[src/rtl/sriov_pkg.sv]
// Shared types and helpers for the SR-IOV VF enable/disable sequencer.
package sriov_pkg;

   localparam int NUMVFS_W = 16;

   typedef enum logic [2:0] {
      IDLE     = 3'd0,
      INIT     = 3'd1,
      SETTLE   = 3'd2,
      ACTIVE   = 3'd3,
      DRAIN    = 3'd4,
      TEARDOWN = 3'd5
   } seq_state_e;

   // NumVFs beyond what the PF can back is silently capped.
   function automatic logic [NUMVFS_W-1:0] clamp_numvfs(input logic [NUMVFS_W-1:0] n,
                                                        input int max_vfs);
      logic [NUMVFS_W-1:0] m;
      m = NUMVFS_W'(max_vfs);
      return (n > m) ? m : n;
   endfunction

endpackage

[src/rtl/sriov_vf_walker.sv]
// Walks VF indices 0..count-1 over a valid/ready handshake; stop ends the walk
// at the next accepted index and accepted reports how many indices got through.
module sriov_vf_walker #(
   parameter int MAX_VFS  = 64,
   parameter int VF_IDX_W = $clog2(MAX_VFS)
) (
   input  logic                clk,
   input  logic                rst,
   input  logic                start,
   input  logic [VF_IDX_W:0]   count,
   input  logic                stop,
   output logic                valid,
   output logic [VF_IDX_W-1:0] idx,
   input  logic                ready,
   output logic                done,
   output logic [VF_IDX_W:0]   accepted
);

   localparam logic [VF_IDX_W:0]   CNT_ONE = 1;
   localparam logic [VF_IDX_W-1:0] IDX_ONE = 1;

   logic [VF_IDX_W:0] count_q;
   logic              last_idx;

   assign last_idx = ({1'b0, idx} == (count_q - CNT_ONE));
   assign done     = valid && ready && (last_idx || stop);

   always_ff @(posedge clk) begin
      if (rst) begin
         valid    <= 1'b0;
         idx      <= '0;
         count_q  <= '0;
         accepted <= '0;
      end else if (start) begin
         count_q  <= count;
         idx      <= '0;
         accepted <= '0;
         valid    <= (count != '0);
      end else if (valid && ready) begin
         accepted <= {1'b0, idx} + CNT_ONE;
         if (last_idx || stop) begin
            valid <= 1'b0;
         end else begin
            idx <= idx + IDX_ONE;
         end
      end
   end

endmodule

[src/rtl/sriov_vf_enable_seq.sv]
// SR-IOV VF bring-up/teardown sequencer driven by the VF Enable level:
// init walk, CRS settle window, active, non-posted drain, reset walk.
module sriov_vf_enable_seq
   import sriov_pkg::*;
#(
   parameter int MAX_VFS       = 64,
   parameter int SETTLE_CYCLES = 1024,
   parameter int DRAIN_TIMEOUT = 4096,
   parameter int CNT_W         = 16,
   parameter int VF_IDX_W      = $clog2(MAX_VFS)
) (
   input  logic                clk,
   input  logic                rst,
   input  logic                vf_enable,
   input  logic [15:0]         num_vfs,
   input  logic                has_outstanding_nonposted_requests,
   output logic                vf_init_valid,
   output logic [VF_IDX_W-1:0] vf_init_idx,
   input  logic                vf_init_ready,
   output logic                vf_reset_valid,
   output logic [VF_IDX_W-1:0] vf_reset_idx,
   input  logic                vf_reset_ready,
   output logic                vf_cfg_retry,
   output logic                vf_active,
   output logic                busy,
   output logic                drain_timeout_err,
   output logic [2:0]          seq_state
);

   localparam logic [CNT_W-1:0] CNT_ONE     = 1;
   localparam logic [CNT_W-1:0] SETTLE_LAST = CNT_W'(SETTLE_CYCLES - 1);
   localparam logic [CNT_W-1:0] DRAIN_LAST  = CNT_W'(DRAIN_TIMEOUT - 1);

   seq_state_e          state;
   logic [CNT_W-1:0]    cnt;
   logic                init_start;
   logic                init_done;
   logic [VF_IDX_W:0]   init_acc;
   logic                reset_start;
   logic                reset_done;
   logic [VF_IDX_W:0]   reset_acc;
   logic                drain_exit;

   assign init_start  = (state == IDLE) && vf_enable;
   assign drain_exit  = !has_outstanding_nonposted_requests || (cnt == DRAIN_LAST);
   assign reset_start = (state == DRAIN) && drain_exit;

   // The init walk's accepted count defines how many VFs need a reset.
   sriov_vf_walker #(.MAX_VFS(MAX_VFS), .VF_IDX_W(VF_IDX_W)) u_init_walker (
      .clk      (clk),
      .rst      (rst),
      .start    (init_start),
      .count    ((VF_IDX_W+1)'(clamp_numvfs(num_vfs, MAX_VFS))),
      .stop     (!vf_enable),
      .valid    (vf_init_valid),
      .idx      (vf_init_idx),
      .ready    (vf_init_ready),
      .done     (init_done),
      .accepted (init_acc)
   );

   sriov_vf_walker #(.MAX_VFS(MAX_VFS), .VF_IDX_W(VF_IDX_W)) u_reset_walker (
      .clk      (clk),
      .rst      (rst),
      .start    (reset_start),
      .count    (init_acc),
      .stop     (1'b0),
      .valid    (vf_reset_valid),
      .idx      (vf_reset_idx),
      .ready    (vf_reset_ready),
      .done     (reset_done),
      .accepted (reset_acc)
   );

   always_ff @(posedge clk) begin
      if (rst) begin
         state             <= IDLE;
         cnt               <= '0;
         drain_timeout_err <= 1'b0;
      end else begin
         case (state)
            IDLE: begin
               if (vf_enable) begin
                  drain_timeout_err <= 1'b0;
                  cnt               <= '0;
                  state             <= (num_vfs != '0) ? INIT : SETTLE;
               end
            end
            INIT: begin
               if (init_done) begin
                  cnt   <= '0;
                  state <= vf_enable ? SETTLE : DRAIN;
               end
            end
            SETTLE: begin
               if (!vf_enable) begin
                  cnt   <= '0;
                  state <= DRAIN;
               end else if (cnt == SETTLE_LAST) begin
                  state <= ACTIVE;
               end else begin
                  cnt <= cnt + CNT_ONE;
               end
            end
            ACTIVE: begin
               if (!vf_enable) begin
                  cnt   <= '0;
                  state <= DRAIN;
               end
            end
            DRAIN: begin
               // A drain that clears on the final cycle counts as clean.
               if (!has_outstanding_nonposted_requests) begin
                  state <= TEARDOWN;
               end else if (cnt == DRAIN_LAST) begin
                  drain_timeout_err <= 1'b1;
                  state             <= TEARDOWN;
               end else begin
                  cnt <= cnt + CNT_ONE;
               end
            end
            TEARDOWN: begin
               if (reset_done || (reset_acc == init_acc)) begin
                  state <= IDLE;
               end
            end
            default: state <= IDLE;
         endcase
      end
   end

   assign seq_state    = state;
   assign vf_cfg_retry = (state == INIT) || (state == SETTLE);
   assign vf_active    = (state == ACTIVE);
   assign busy         = (state == INIT) || (state == SETTLE) ||
                         (state == DRAIN) || (state == TEARDOWN);

endmodule
[config.mk]
export PLATFORM = asap7
export DESIGN_NAME = sriov_vf_enable_seq
export DESIGN_NICKNAME = d
export VERILOG_FILES = /design/src/rtl/sriov_pkg.sv /design/src/rtl/sriov_vf_walker.sv /design/src/rtl/sriov_vf_enable_seq.sv
export SDC_FILE = /design/constraint.sdc
export NUM_CORES = 1
export LEC_CHECK = 0
export ABC_AREA = 1
export BUFFER_PORTS_ARGS = -buffer_cell BUFx2_ASAP7_75t_R
export CAP_MARGIN = 20
export CORE_ASPECT_RATIO = 0.6
export CORE_UTILIZATION = 60
export CORNER = BC
export CTS_BUF_LIST = BUFx4_ASAP7_75t_R BUFx8_ASAP7_75t_R
export CTS_CLUSTER_DIAMETER = 30
export DETAILED_ROUTE_END_ITERATION = 16
export GPL_TIMING_DRIVEN = 0
export HOLD_SLACK_MARGIN = 15.0
export PLACE_DENSITY = 0.82
export SLEW_MARGIN = 10
export SYNTH_ARGS = -nofsm -noshare
export SYNTH_HDL_FRONTEND = slang
export SYNTH_SLANG_ARGS = --single-unit
[constraint.sdc]
# times in ps, capacitances in fF
create_clock -name clk -period 680 [get_ports clk]
set_input_delay 204 -clock clk [delete_from_list [all_inputs] [get_ports clk]]
set_output_delay 204 -clock clk [all_outputs]
set_load 1 [all_outputs]
# == Yosys cells after proc, flatten, opt, wreduce, memory -nomap -nowiden ==
# Index checks and enable logic that the tools add are counted.
# word_totals
wordCells,104
in_bits,22
register_bits,62
out_inout_bits,21
# classes
mux,30
bitwise,2
reduce_logical,33
n_lt_le_gt_ge,1
add_sub_neg,7
eq_ne,20
# op_table
cell,n
16-bit 2-to-1 mux,7
16-bit one-hot mux with 5 select lines,1
3-bit 2-to-1 mux,9
3-bit one-hot mux with 6 select lines,1
16-bit by 1-bit adder with 16-bit output (second input constant),1
16-bit by 10-bit == test with 1-bit output (second input constant),1
16-bit by 12-bit == test with 1-bit output (second input constant),1
16-bit by 7-bit greater-than comparator with 1-bit output (second input constant),1
16-bit nonzero test,1
6-bit by 1-bit adder with 7-bit output (second input constant),2
6-bit by 7-bit == test with 1-bit output,2
2-bit inequality test (second input constant),7
7-bit nonzero test,2
7-bit by 1-bit subtractor with 7-bit output (second input constant),2
6-bit by 1-bit adder with 6-bit output (second input constant),2
2-bit nonzero test,5
1-bit 2-to-1 mux,9
3-bit inequality test (second input constant),3
2-bit AND reduction,4
7-bit == test,1
7-bit 2-to-1 mux,1
7-bit AND reduction,1
3-bit by 2-bit == test with 1-bit output (second input constant),2
3-bit == test (second input constant),2
12 further kinds,25

# == Longest topological paths before layout ==
# Gate-level depths: netlist of run 1.
# logic_depth
ltp_word,6
ltp_mapped,14
depth_no_buf,12

# == By module ==
# Synthesis of run 1 repeated with hierarchy kept, for this count alone.
# unflattened
hier_cells,610
area_unflattened_um2,73.090
# by_module_without_submodules
module,cells_each,area_per_inst_um2,seq_area_each_um2,instances
sriov_vf_walker,167,20.558,6.124,2
sriov_vf_enable_seq,276,31.974,5.832,1

# == Least setup slack after synthesis of run 1 ==
# OpenSTA, ideal clock, no wires.
# synth_timing
path_kind,in2reg
startpoint,in vf_enable
endpoint,reg cnt[6]
setup_ps,11.6
n_path_buf,2
required_time_ps,668.4
cell_stages,11
path_slack_ps,329.2
t_arrival_ps,339.2
path_cell_list,INVx1 AO21x1 OA21x2 NOR2x1 OAI21x1 AOI21x1 BUFx6f INVx8 BUFx12f OAI21x1 AOI21x1
# synth_via
elab_chain_len,5
word_cells_on_any_way,10
classes_between,4 x eq/ne; 2 x mux; 4 x reduce/logical
# synth_lines
element,line,text
start: declaration,sriov_vf_enable_seq.sv:14,"input logic vf_enable,"
1-bit logical NOT,n/a,
1-bit logical OR,sriov_vf_walker.sv:26,assign done = valid && ready && (last_idx || stop);
1-bit logical AND,sriov_vf_walker.sv:26,
2-bit inequality test (no line),n/a,
7-bit AND reduction (no line),n/a,
end signal: assignment,sriov_vf_enable_seq.sv:102,cnt <= cnt + CNT_ONE;
end signal: assignment,sriov_vf_enable_seq.sv:119,cnt <= cnt + CNT_ONE;
end: declaration,sriov_vf_enable_seq.sv:35,logic [CNT_W-1:0] cnt;
# Parallel ways exist; a longest one is shown, timed or not.
# A chain may end at the register's enable or synchronous reset.

# == Final worst setup path of run 1 ==
# layout_timing
startpoint,reg state[0] (netlist: seq_state[0])
endpoint,out busy
# layout_via
elab_chain_len,4
word_cells_on_any_way,7
classes_between,4 x eq/ne; 3 x reduce/logical
# layout_lines
element,line,text
start: declaration,sriov_vf_enable_seq.sv:34,seq_state_e state;
start signal: assignment,sriov_vf_enable_seq.sv:86,state <= (num_vfs != '0) ? INIT : SETTLE;
start signal: assignment,sriov_vf_enable_seq.sv:92,state <= vf_enable ? SETTLE : DRAIN;
3-bit by 1-bit == test with 1-bit output or 3-bit by 2-bit == test with 1-bit output (tied branches),sriov_vf_enable_seq.sv:135,assign busy = (state == INIT) || (state == SETTLE) ||
1-bit logical OR (2 in series),sriov_vf_enable_seq.sv:135,
1-bit logical OR *,sriov_vf_enable_seq.sv:136,(state == DRAIN) || (state == TEARDOWN);
end: declaration,sriov_vf_enable_seq.sv:25,"output logic busy,"
# Every way passes the cells marked *; elsewhere a longest branch is shown, timed or not.

==> results of run 1 <==
flip-flops by register name, summed over array words and instances, names as in the netlist:
name / cells
u_reset_walker.idx: 6
u_init_walker.count_q: 7
seq_state: 3
u_init_walker.valid: 1
u_reset_walker.count_q: 7
u_init_walker.accepted: 7
u_init_walker.idx: 6
u_reset_walker.accepted: 7
drain_timeout_err: 1
cnt: 16
u_reset_walker.valid: 1
where the power goes:
part           total, mW  leakage [nW]  switching, mW  internal [mW]
registers          0.161          10.2        0.00852          0.153
logic              0.193          34.5          0.114         0.0797
clock network     0.0991          1.15         0.0517         0.0473
total              0.454          45.8          0.174          0.280
cells in the mapped netlist (all sizes together) (5+ instances only):
cell,n
NOR2,58
AOI211,18
OA21,14
INV,82
OA211,7
AND3,17
NAND3,29
AOI21,36
OAI22,5
NAND2,48
AO21,23
OR4,8
BUF,22
OAI21,37
AND2,12
XNOR2,5
XOR2,28
DFFHQN,62
layer usage:
layer  vias to the layer above  wire length (microns)  global-route usage
M6                           0                      0                   0
M5                           0                     14              0.0147
M2                        2418                    505               0.236
M3                         251                    512               0.170
M4                          25                    116              0.0338
M1                        1809                      -                   -
M7                           -                      0                   0
final cells by class:
cell class | instances | area, sq um | area share
tap | 58 | 1.69 | 0.0233
inverter | 82 | 3.78 | 0.0520
timing repair buffer | 41 | 2.99 | 0.0412
sequential | 62 | 18.1 | 0.249
clock inverter | 4 | 0.262 | 0.00362
multi-input combinational | 355 | 41.5 | 0.571
clock buffer | 12 | 1.30 | 0.0179
buffer | 22 | 3.02 | 0.0416
final timing paths:
kind / from / to / slack [ps]
max: seq_state[0] / busy / 268
min: u_init_walker.count_q[3] / u_init_walker.count_q[3] / 39
max reg2reg: u_init_walker.count_q[1] / cnt[6] / 402
min reg2reg: u_init_walker.count_q[3] / u_init_walker.count_q[3] / 39
cells in the final DEF (no fill, tap or decap), types with 12 or more instances in the layout:
master    netlist  layout
INVx1          76      76
DFFHQNx1       62      62
NOR2x1         57      57
BUFx2          11      52
NAND2x1        41      41
OAI21x1        37      37
AOI21x1        36      36
XOR2x2         27      27
NAND3x1        27      27
AO21x1         23      23
AOI211x1       18      18
AND3x1         17      17
OA21x2         14      14
AND2x2         12      12
per-stage QoR:
step	utilization	instances	area, sq um
floorplan	-	521	66.3
global placement	0.672	620	71.0
detailed placement	0.672	620	71.0
CTS	0.686	636	72.6
global route	0.686	636	72.6
finish	0.686	636	72.6
critical path: stages (launching register included):
cell and delay, ps:
DFFHQNx1 47, INVx1 27, AND3x1 31, AO21x1 14, BUFx2 17, AO21x1 13, BUFx2 13
cell families after synthesis:
kind of cell,synth area share
xor+xnor,0.0800
compound gates,0.255
buf+inv,0.102
flops,0.273
simple gates,0.290
==> flow_summary.json, run 1 <==
{
  "slew_violations": 0,
  "critPathMaxFanout": 7,
  "clk_latency_ps": 46,
  "rows": 29,
  "leakage_nw": 45.8,
  "start_kind": "flop",
  "die_area_sq_um": 158,
  "finalWorstSetupSlack_ps": 268,
  "routabilityCongestion": 0.559,
  "postCtsResizedCells": 0,
  "antenna_cells": 0,
  "grt.total_usage": 0.0937,
  "critPathArrivalTime_ps": 208,
  "grt_pass1_wl_microns": 1910,
  "finalSetupTns_ps": 0,
  "drtIter0Drc": 64,
  "io_pins": 43,
  "gr-total-overflow": 0,
  "numCtsBuffers": 9,
  "start_util": 0.627,
  "chipHeight_microns": 10.1,
  "synth_top_cell_by_area": "DFFHQNx1",
  "avgSynthCellArea_sq_um": 0.127,
  "syn_nets": 543,
  "core-area_sq_um": 106,
  "grt_setup_unrepaired": "no",
  "fin_hold_ws_ps": 39.1,
  "final_nets": 595,
  "grt_max_degree": 11,
  "status": "finished clean",
  "whs_path_depth": 1,
  "vias": 4503,
  "nFillCells": 537,
  "async_reset_ff_frac": 0,
  "syn_area_sq_um": 66.3,
  "drc": 0,
  "synth_top_cells_by_area": "DFFHQNx1 27%, NOR2x1 7.5%, NAND3x1 6.5%",
  "synth_ff_type": "DFFHQNx1",
  "ys_types": 37,
  "cts-root-buf": "BUFx4",
  "crit_type": "reg2out",
  "power_mw": 0.454,
  "ant_nets": 0,
  "critPathCaptureType": "primary output",
  "synth_seq_cells": 62,
  "min_period_ps": 412,
  "hp-class": "reg2reg",
  "fin_skew_ps": 2.97,
  "power_density_nw_per_um2": 6250,
  "drt_first_pass_iters": 4,
  "seq_area_frac_synth": 0.273,
  "cp.required_ps": 476,
  "maxCapViolations": 0,
  "hold_buffers": 0,
  "layout-drive-gt1-share": 0.280,
  "fin_crit_sh": 0.606,
  "routed_via_density": 7.08,
  "cts_tree": "done",
  "clk_pin_slew_ps": 16,
  "cts.sink_count": 62,
  "slew_headroom": 0.736,
  "worst_slew_pin_slew_ps": 84.5,
  "wl_per_cell_microns": 1.81,
  "post_cts.repair.setup_buffers": 0,
  "areaGrowthSynthToFinish_pct": 9.41,
  "pre_cts_ws_ps": 292,
  "wl_microns": 1150,
  "yosysWarningCount": 1,
  "setup_viol": 0,
  "dieWidth_microns": 15.6,
  "netlist_instances": 521,
  "synth_top_area_share": 0.273,
  "cts_max_path_buffers": 2,
  "irDropWorstVdd_uv": 2000,
  "h-tree-depth": 3,
  "hpwl_microns": 928,
  "grt_pass1_vias": 4128,
  "portBuffers": 41,
  "hold_viol": 0,
  "reg2regPathDepth": 12,
  "max_freq_mhz": 2420
}
Power figures use the tool's default switching activity.
==> run 2: changes to the inputs <==
- ABC_AREA: 1 -> 0
- clock period: 680 -> 380 ps (I/O delays scaled with it)
==> run 2 against run 1 <==
Sequential power rose by 75%. Critical path depth rose by 4. Clock skew rose by 0.47 ps. Critical endpoint is now cnt[11].
==> flow_summary.json, run 2 <==
{
  "multi_input_area_sq_um": 34.8,
  "ys_types": 31,
  "critPathMaxFanout": 10,
  "drc": 0,
  "drt-m2-wl_microns": 470,
  "h-tree-depth": 3,
  "cts_max_path_buffers": 2,
  "wl_microns": 1140,
  "io_pins": 43,
  "portBuffers": 41,
  "cts_tree": "done",
  "irDropWorstVdd_uv": 4290,
  "slew_violations": 0,
  "maxCapViolations": 0,
  "p_seq_frac": 0.354,
  "largest_reg_flops": 16,
  "hold_viol": 0,
  "critPathCaptureType": "flop",
  "rows": 27,
  "synth_top_area_share": 0.316,
  "drt_first_pass_iters": 4,
  "stdcell_count": 581,
  "async_reset_ff_frac": 0,
  "post-place-cells": 566,
  "numCtsBuffers": 9,
  "areaGrowthSynthToFinish_pct": 10.7,
  "min_period_ps": 294,
  "grt_pass1_wl_microns": 1830,
  "grt_pass1_vias": 3954,
  "p_int_mw": 0.525,
  "start_kind": "flop",
  "ys_top_cells_by_count": "62 x DFFHQNx1, 55 x INVx1, 37 x NAND2x1",
  "layout-drive-gt1-share": 0.385,
  "synth_seq_cells": 62,
  "synth-simple-area-share": 0.319,
  "clk_latency_ps": 46,
  "cts-root-buf": "BUFx4",
  "dr_wl_m4_microns": 149,
  "leakage_nw": 43.9,
  "syn_area_sq_um": 57.2,
  "whs_path_depth": 2,
  "routed_via_density": 7.52,
  "vias": 4372,
  "routabilityCongestion": 0.573,
  "hp-class": "reg2reg",
  "setup_viol": 0,
  "yosysWarningCount": 1,
  "grt.total_usage": 0.104,
  "antenna_cells": 0,
  "seq_area_frac_synth": 0.316,
  "final_nets": 545,
  "drtIter0Drc": 109,
  "syn_nets": 493,
  "finalSetupTns_ps": 0,
  "switching_share": 0.341,
  "cts.sink_count": 62,
  "final_area_sq_um": 63.3,
  "synth_ff_type": "DFFHQNx1",
  "status": "finished clean",
  "chipHeight_microns": 9.56,
  "clk_pin_slew_ps": 16,
  "hold_buffers": 0,
  "synthAdderAreaFrac": 0.00230,
  "grt_max_degree": 11,
  "seqCellArea_sq_um": 18.1,
  "wl_m3_microns": 489,
  "hpwl_microns": 885,
  "slew_headroom": 0.849,
  "max_freq_mhz": 3400,
  "grt_setup_unrepaired": "no",
  "final_cell_mix": "62 x BUFx2, 62 x DFFHQNx1, 55 x INVx1, 37 x NAND2x1, 29 x AND3x1",
  "placed_area_sq_um": 61.7,
  "cp.required_ps": 417,
  "ant_nets": 0,
  "synth_compound_area_frac": 0.195,
  "fin_crit_sh": 0.773,
  "yosys.cell_count.top_type": "DFFHQNx1",
  "reg2regPathDepth": 10,
  "netlist_instances": 471,
  "synth_comb_area_leader": "simple AND/OR/NAND/NOR gates",
  "critPathArrivalTime_ps": 331,
  "fin_skew_ps": 3.44,
  "start_util": 0.626,
  "power_density_nw_per_um2": 12600,
  "post_cts.repair.setup_buffers": 0,
  "power_mw": 0.796,
  "p_switching_mw": 0.272,
  "combPwrFrac": 0.420,
  "nFillCells": 494,
  "clockPowerShare": 0.226,
  "synth_top_cells_by_area": "DFFHQNx1 32%, XNOR2x2 6.7%, NAND2x1 5.7%",
  "worst_slew_pin_slew_ps": 48.4,
  "dieWidth_microns": 14.6,
  "avgSynthCellArea_sq_um": 0.121,
  "core-area_sq_um": 91.3,
  "crit_type": "reg2reg",
  "synth_xor_area_frac": 0.0926,
  "largest-register": "cnt",
  "gr-total-overflow": 0,
  "die_area_sq_um": 140,
  "wl_per_cell_microns": 1.95,
  "postCtsResizedCells": 0,
  "synth_top_cell_by_area": "DFFHQNx1"
}
run 2: power groups by stage:
stage               combinational (mW)  clock (mW)  sequential [mW]
detailed placement               0.332           0            0.291
global placement                 0.329           0            0.290
global route                     0.346       0.189            0.283
floorplan                        0.284           0            0.289
CTS                              0.333       0.181            0.282
finish                           0.335       0.180            0.282
run 2: routing by layer:
metal | up-vias | share of wire | GRT usage
M5 | 0 | 0.022 | 0.0240
M7 | - | 0 | 0
M1 | 1724 | - | -
M4 | 31 | 0.13 | 0.0458
M2 | 2329 | 0.41 | 0.256
M3 | 288 | 0.43 | 0.181
M6 | 0 | 0 | 0
run 2: cell families (layout without fill, tap and decap cells):
logic type,Yosys count,after routing
xor+xnor,33,33
fa+ha+maj,1,1
simple gates,198,198
flops,62,62
compound gates,98,98
buf+inv,79,135
run 2: worst max-delay path, stage by stage (launching register included):
cell      delay, ps
DFFHQNx1         50
OR5x1            47
OR5x1            38
BUFx3            20
OAI21x1          25
NAND2x2          13
OA211x2          31
BUFx6f           15
BUFx6f           16
AND3x1           14
OAI21x1          10
run 2: layout make-up:
| type | instances | share of cell area |
|---|---|---|
| timing repair buffer | 41 | 0.0472 |
| buffer | 24 | 0.0302 |
| tap | 54 | 0.0249 |
| multi-input combinational | 330 | 0.549 |
| sequential | 62 | 0.286 |
| clock buffer | 14 | 0.0237 |
| inverter | 55 | 0.0380 |
| clock inverter | 1 | 0.00115 |
run 2: final timing paths:
check | start | end | slack, ps
worst max-delay path | cnt[0] | cnt[11] | 86
worst min-delay path | drain_timeout_err | drain_timeout_err | 47
worst max register to register | cnt[0] | cnt[11] | 86
worst min register to register | drain_timeout_err | drain_timeout_err | 47
run 2: through the flow:
step | utilization | setup slack, ps | hold WS (ps)
global route | 0.693 | 82.9 | 49.5
global placement | 0.676 | 84.1 | 46.4
CTS | 0.693 | 90.6 | 47.1
detailed placement | 0.676 | 83.8 | 46.5
finish | 0.693 | 86.2 | 46.9
floorplan | - | 99.2 | 46.9
==> run 3: changes to the inputs <==
- ABC_AREA: 0 -> 1
- clock period: 380 -> 300 ps (I/O delays scaled with it)
==> run 3 against run 2 <==
Register-to-register slack worse by 65 ps. Global-route usage is 0.99 points lower. Setup slack lost 76 ps. Wire length increased by 1.1%. Die area up 13%. Total power rose by 29%. Clock-buffer cell count fell by 2. Sequential share of layout area down 3.6 points. Via count grew 3.0%. Utilization shrank 0.65 points. Critical endpoint is now busy. Largest cell class unchanged.
==> flow_summary.json, run 3 (synthesis results as in run 1) <==
{
  "die_area_sq_um": 158,
  "finalWorstSetupSlack_ps": 10.2,
  "fin_hold_ws_ps": 39.1,
  "grt_setup_unrepaired": "no",
  "ant_nets": 0,
  "nFillCells": 537,
  "critPathCaptureType": "primary output",
  "grt_max_degree": 11,
  "hp-start": "u_init_walker.count_q[3]",
  "cp-endpoint": "busy",
  "hold_viol": 0,
  "dieWidth_microns": 15.6,
  "rows": 29,
  "cts_tree": "done",
  "grt_use_m4": 0.0338,
  "final_cell_mix": "75 x INVx1, 62 x DFFHQNx1, 57 x NOR2x1, 52 x BUFx2, 41 x NAND2x1",
  "timing.rr.end": "cnt[6]",
  "cts_max_path_buffers": 2,
  "power_density_nw_per_um2": 14200,
  "numCtsBuffers": 9,
  "reg2reg_from": "u_init_walker.count_q[1]",
  "power_mw": 1.03,
  "use_m2": 0.236,
  "post-route-util": 0.687,
  "routed_via_density": 7.08,
  "clk_latency_ps": 46,
  "antenna_cells": 0,
  "reg2regPathDepth": 12,
  "layout-drive-gt1-share": 0.282,
  "fin_crit_sh": 0.966,
  "wl_microns": 1150,
  "clockPowerShare": 0.218,
  "maxCapViolations": 0,
  "h-tree-depth": 3,
  "hp-class": "reg2reg",
  "grt.total_usage": 0.0937,
  "final_nets": 595,
  "areaGrowthSynthToFinish_pct": 9.43,
  "switching_share": 0.383,
  "min_period_ps": 290,
  "grt_use_m3": 0.170,
  "pre_cts_ws_ps": 25.7,
  "vias": 4503,
  "critPathMaxFanout": 7,
  "slew_headroom": 0.736,
  "cts.sink_count": 62,
  "core-area_sq_um": 106,
  "final_area_sq_um": 72.6,
  "finalSetupTns_ps": 0,
  "p_switching_mw": 0.395,
  "top_usage_layer": "M2",
  "setup_viol": 0,
  "critPathLaunch": "seq_state[0]",
  "gr-total-overflow": 0,
  "portBuffers": 41,
  "max_freq_mhz": 3450,
  "stdcell_count": 636,
  "fin_skew_ps": 2.97,
  "p_int_mw": 0.635,
  "p_seq_frac": 0.356,
  "largest_reg_flops": 16,
  "wl_per_cell_microns": 1.81,
  "slew_violations": 0,
  "drc": 0,
  "drt_first_pass_iters": 4,
  "routabilityCongestion": 0.559,
  "drtIter0Drc": 64,
  "hpwl_microns": 928,
  "clk_pin_slew_ps": 16,
  "largest-register": "cnt",
  "start_kind": "flop",
  "cts-root-buf": "BUFx4",
  "io_pins": 43,
  "status": "finished clean",
  "worst_slew_pin_slew_ps": 84.5,
  "cp.required_ps": 210,
  "crit_type": "reg2out",
  "grt_pass1_vias": 4128,
  "grt_pass1_wl_microns": 1910,
  "irDropWorstVdd_uv": 4530,
  "mostFrequentLayoutCell": "INVx1",
  "hold_buffers": 0,
  "placed_area_sq_um": 71.0,
  "post-place-cells": 620,
  "leakage_nw": 45.9,
  "combPwrFrac": 0.426,
  "reg2reg_setup_slack_ps": 22,
  "chipHeight_microns": 10.1,
  "start_util": 0.627,
  "critPathArrivalTime_ps": 200
}
run 3: cell types whose count changed in the layout (fill, tap and decap cells not counted), sizes merged, moves of 22 or more:
cell / change
NAND3: +28
AOI21: +31
OR2: -27
NOR2: +44
INV: +30
OR3: -22
run 3: repair_timing:
action / 4_1_cts / 5_1_grt
endpoints found under the setup margin: 0 / 1
setup buffers: 0 / 0
resized for setup: 0 / 1
hold endpoints to repair: 0 / 0
run 3: cell type report:
class                      count  area (sq um)  share of cell area
multi-input combinational    355          41.5               0.571
timing repair buffer          41          2.99              0.0412
clock buffer                  12          1.30              0.0179
sequential                    62          18.1               0.249
tap                           58          1.69              0.0233
buffer                        22          3.02              0.0416
inverter                      82          3.79              0.0522
clock inverter                 4         0.262             0.00362
run 3: how the worst min path moves through the flow:
stage | endpoint | slack (ps) | depth (start not counted)
floorplan | u_init_walker.count_q[3] | 38 | 1
global placement | u_init_walker.count_q[3] | 39 | 1
detailed placement | u_init_walker.count_q[3] | 39 | 1
CTS | u_init_walker.count_q[3] | 40 | 1
global route | u_init_walker.count_q[3] | 41 | 1
finish | u_init_walker.count_q[3] | 39 | 1
run 3: power groups by stage:
stage | registers (mW) | clock network (mW) | logic [mW]
2_1_floorplan | 0.375 | 0 | 0.376
3_3_place_gp | 0.377 | 0 | 0.432
3_5_place_dp | 0.377 | 0 | 0.437
4_1_cts | 0.366 | 0.226 | 0.438
5_1_grt | 0.367 | 0.235 | 0.454
6_report | 0.366 | 0.225 | 0.438
run 3: layer usage:
metal  up-vias  routed length [microns]
M2        2418                      505
M6           0                        0
M1        1809                        -
M4          25                      116
M7           -                        0
M5           0                       14
M3         251                      512
run 3: critical path, stage by stage, from the launching register on:
cell      delay (ps)
DFFHQNx1          49
INVx2             19
AND3x1            28
AO21x1            14
BUFx2             17
AO21x1            13
BUFx2             13
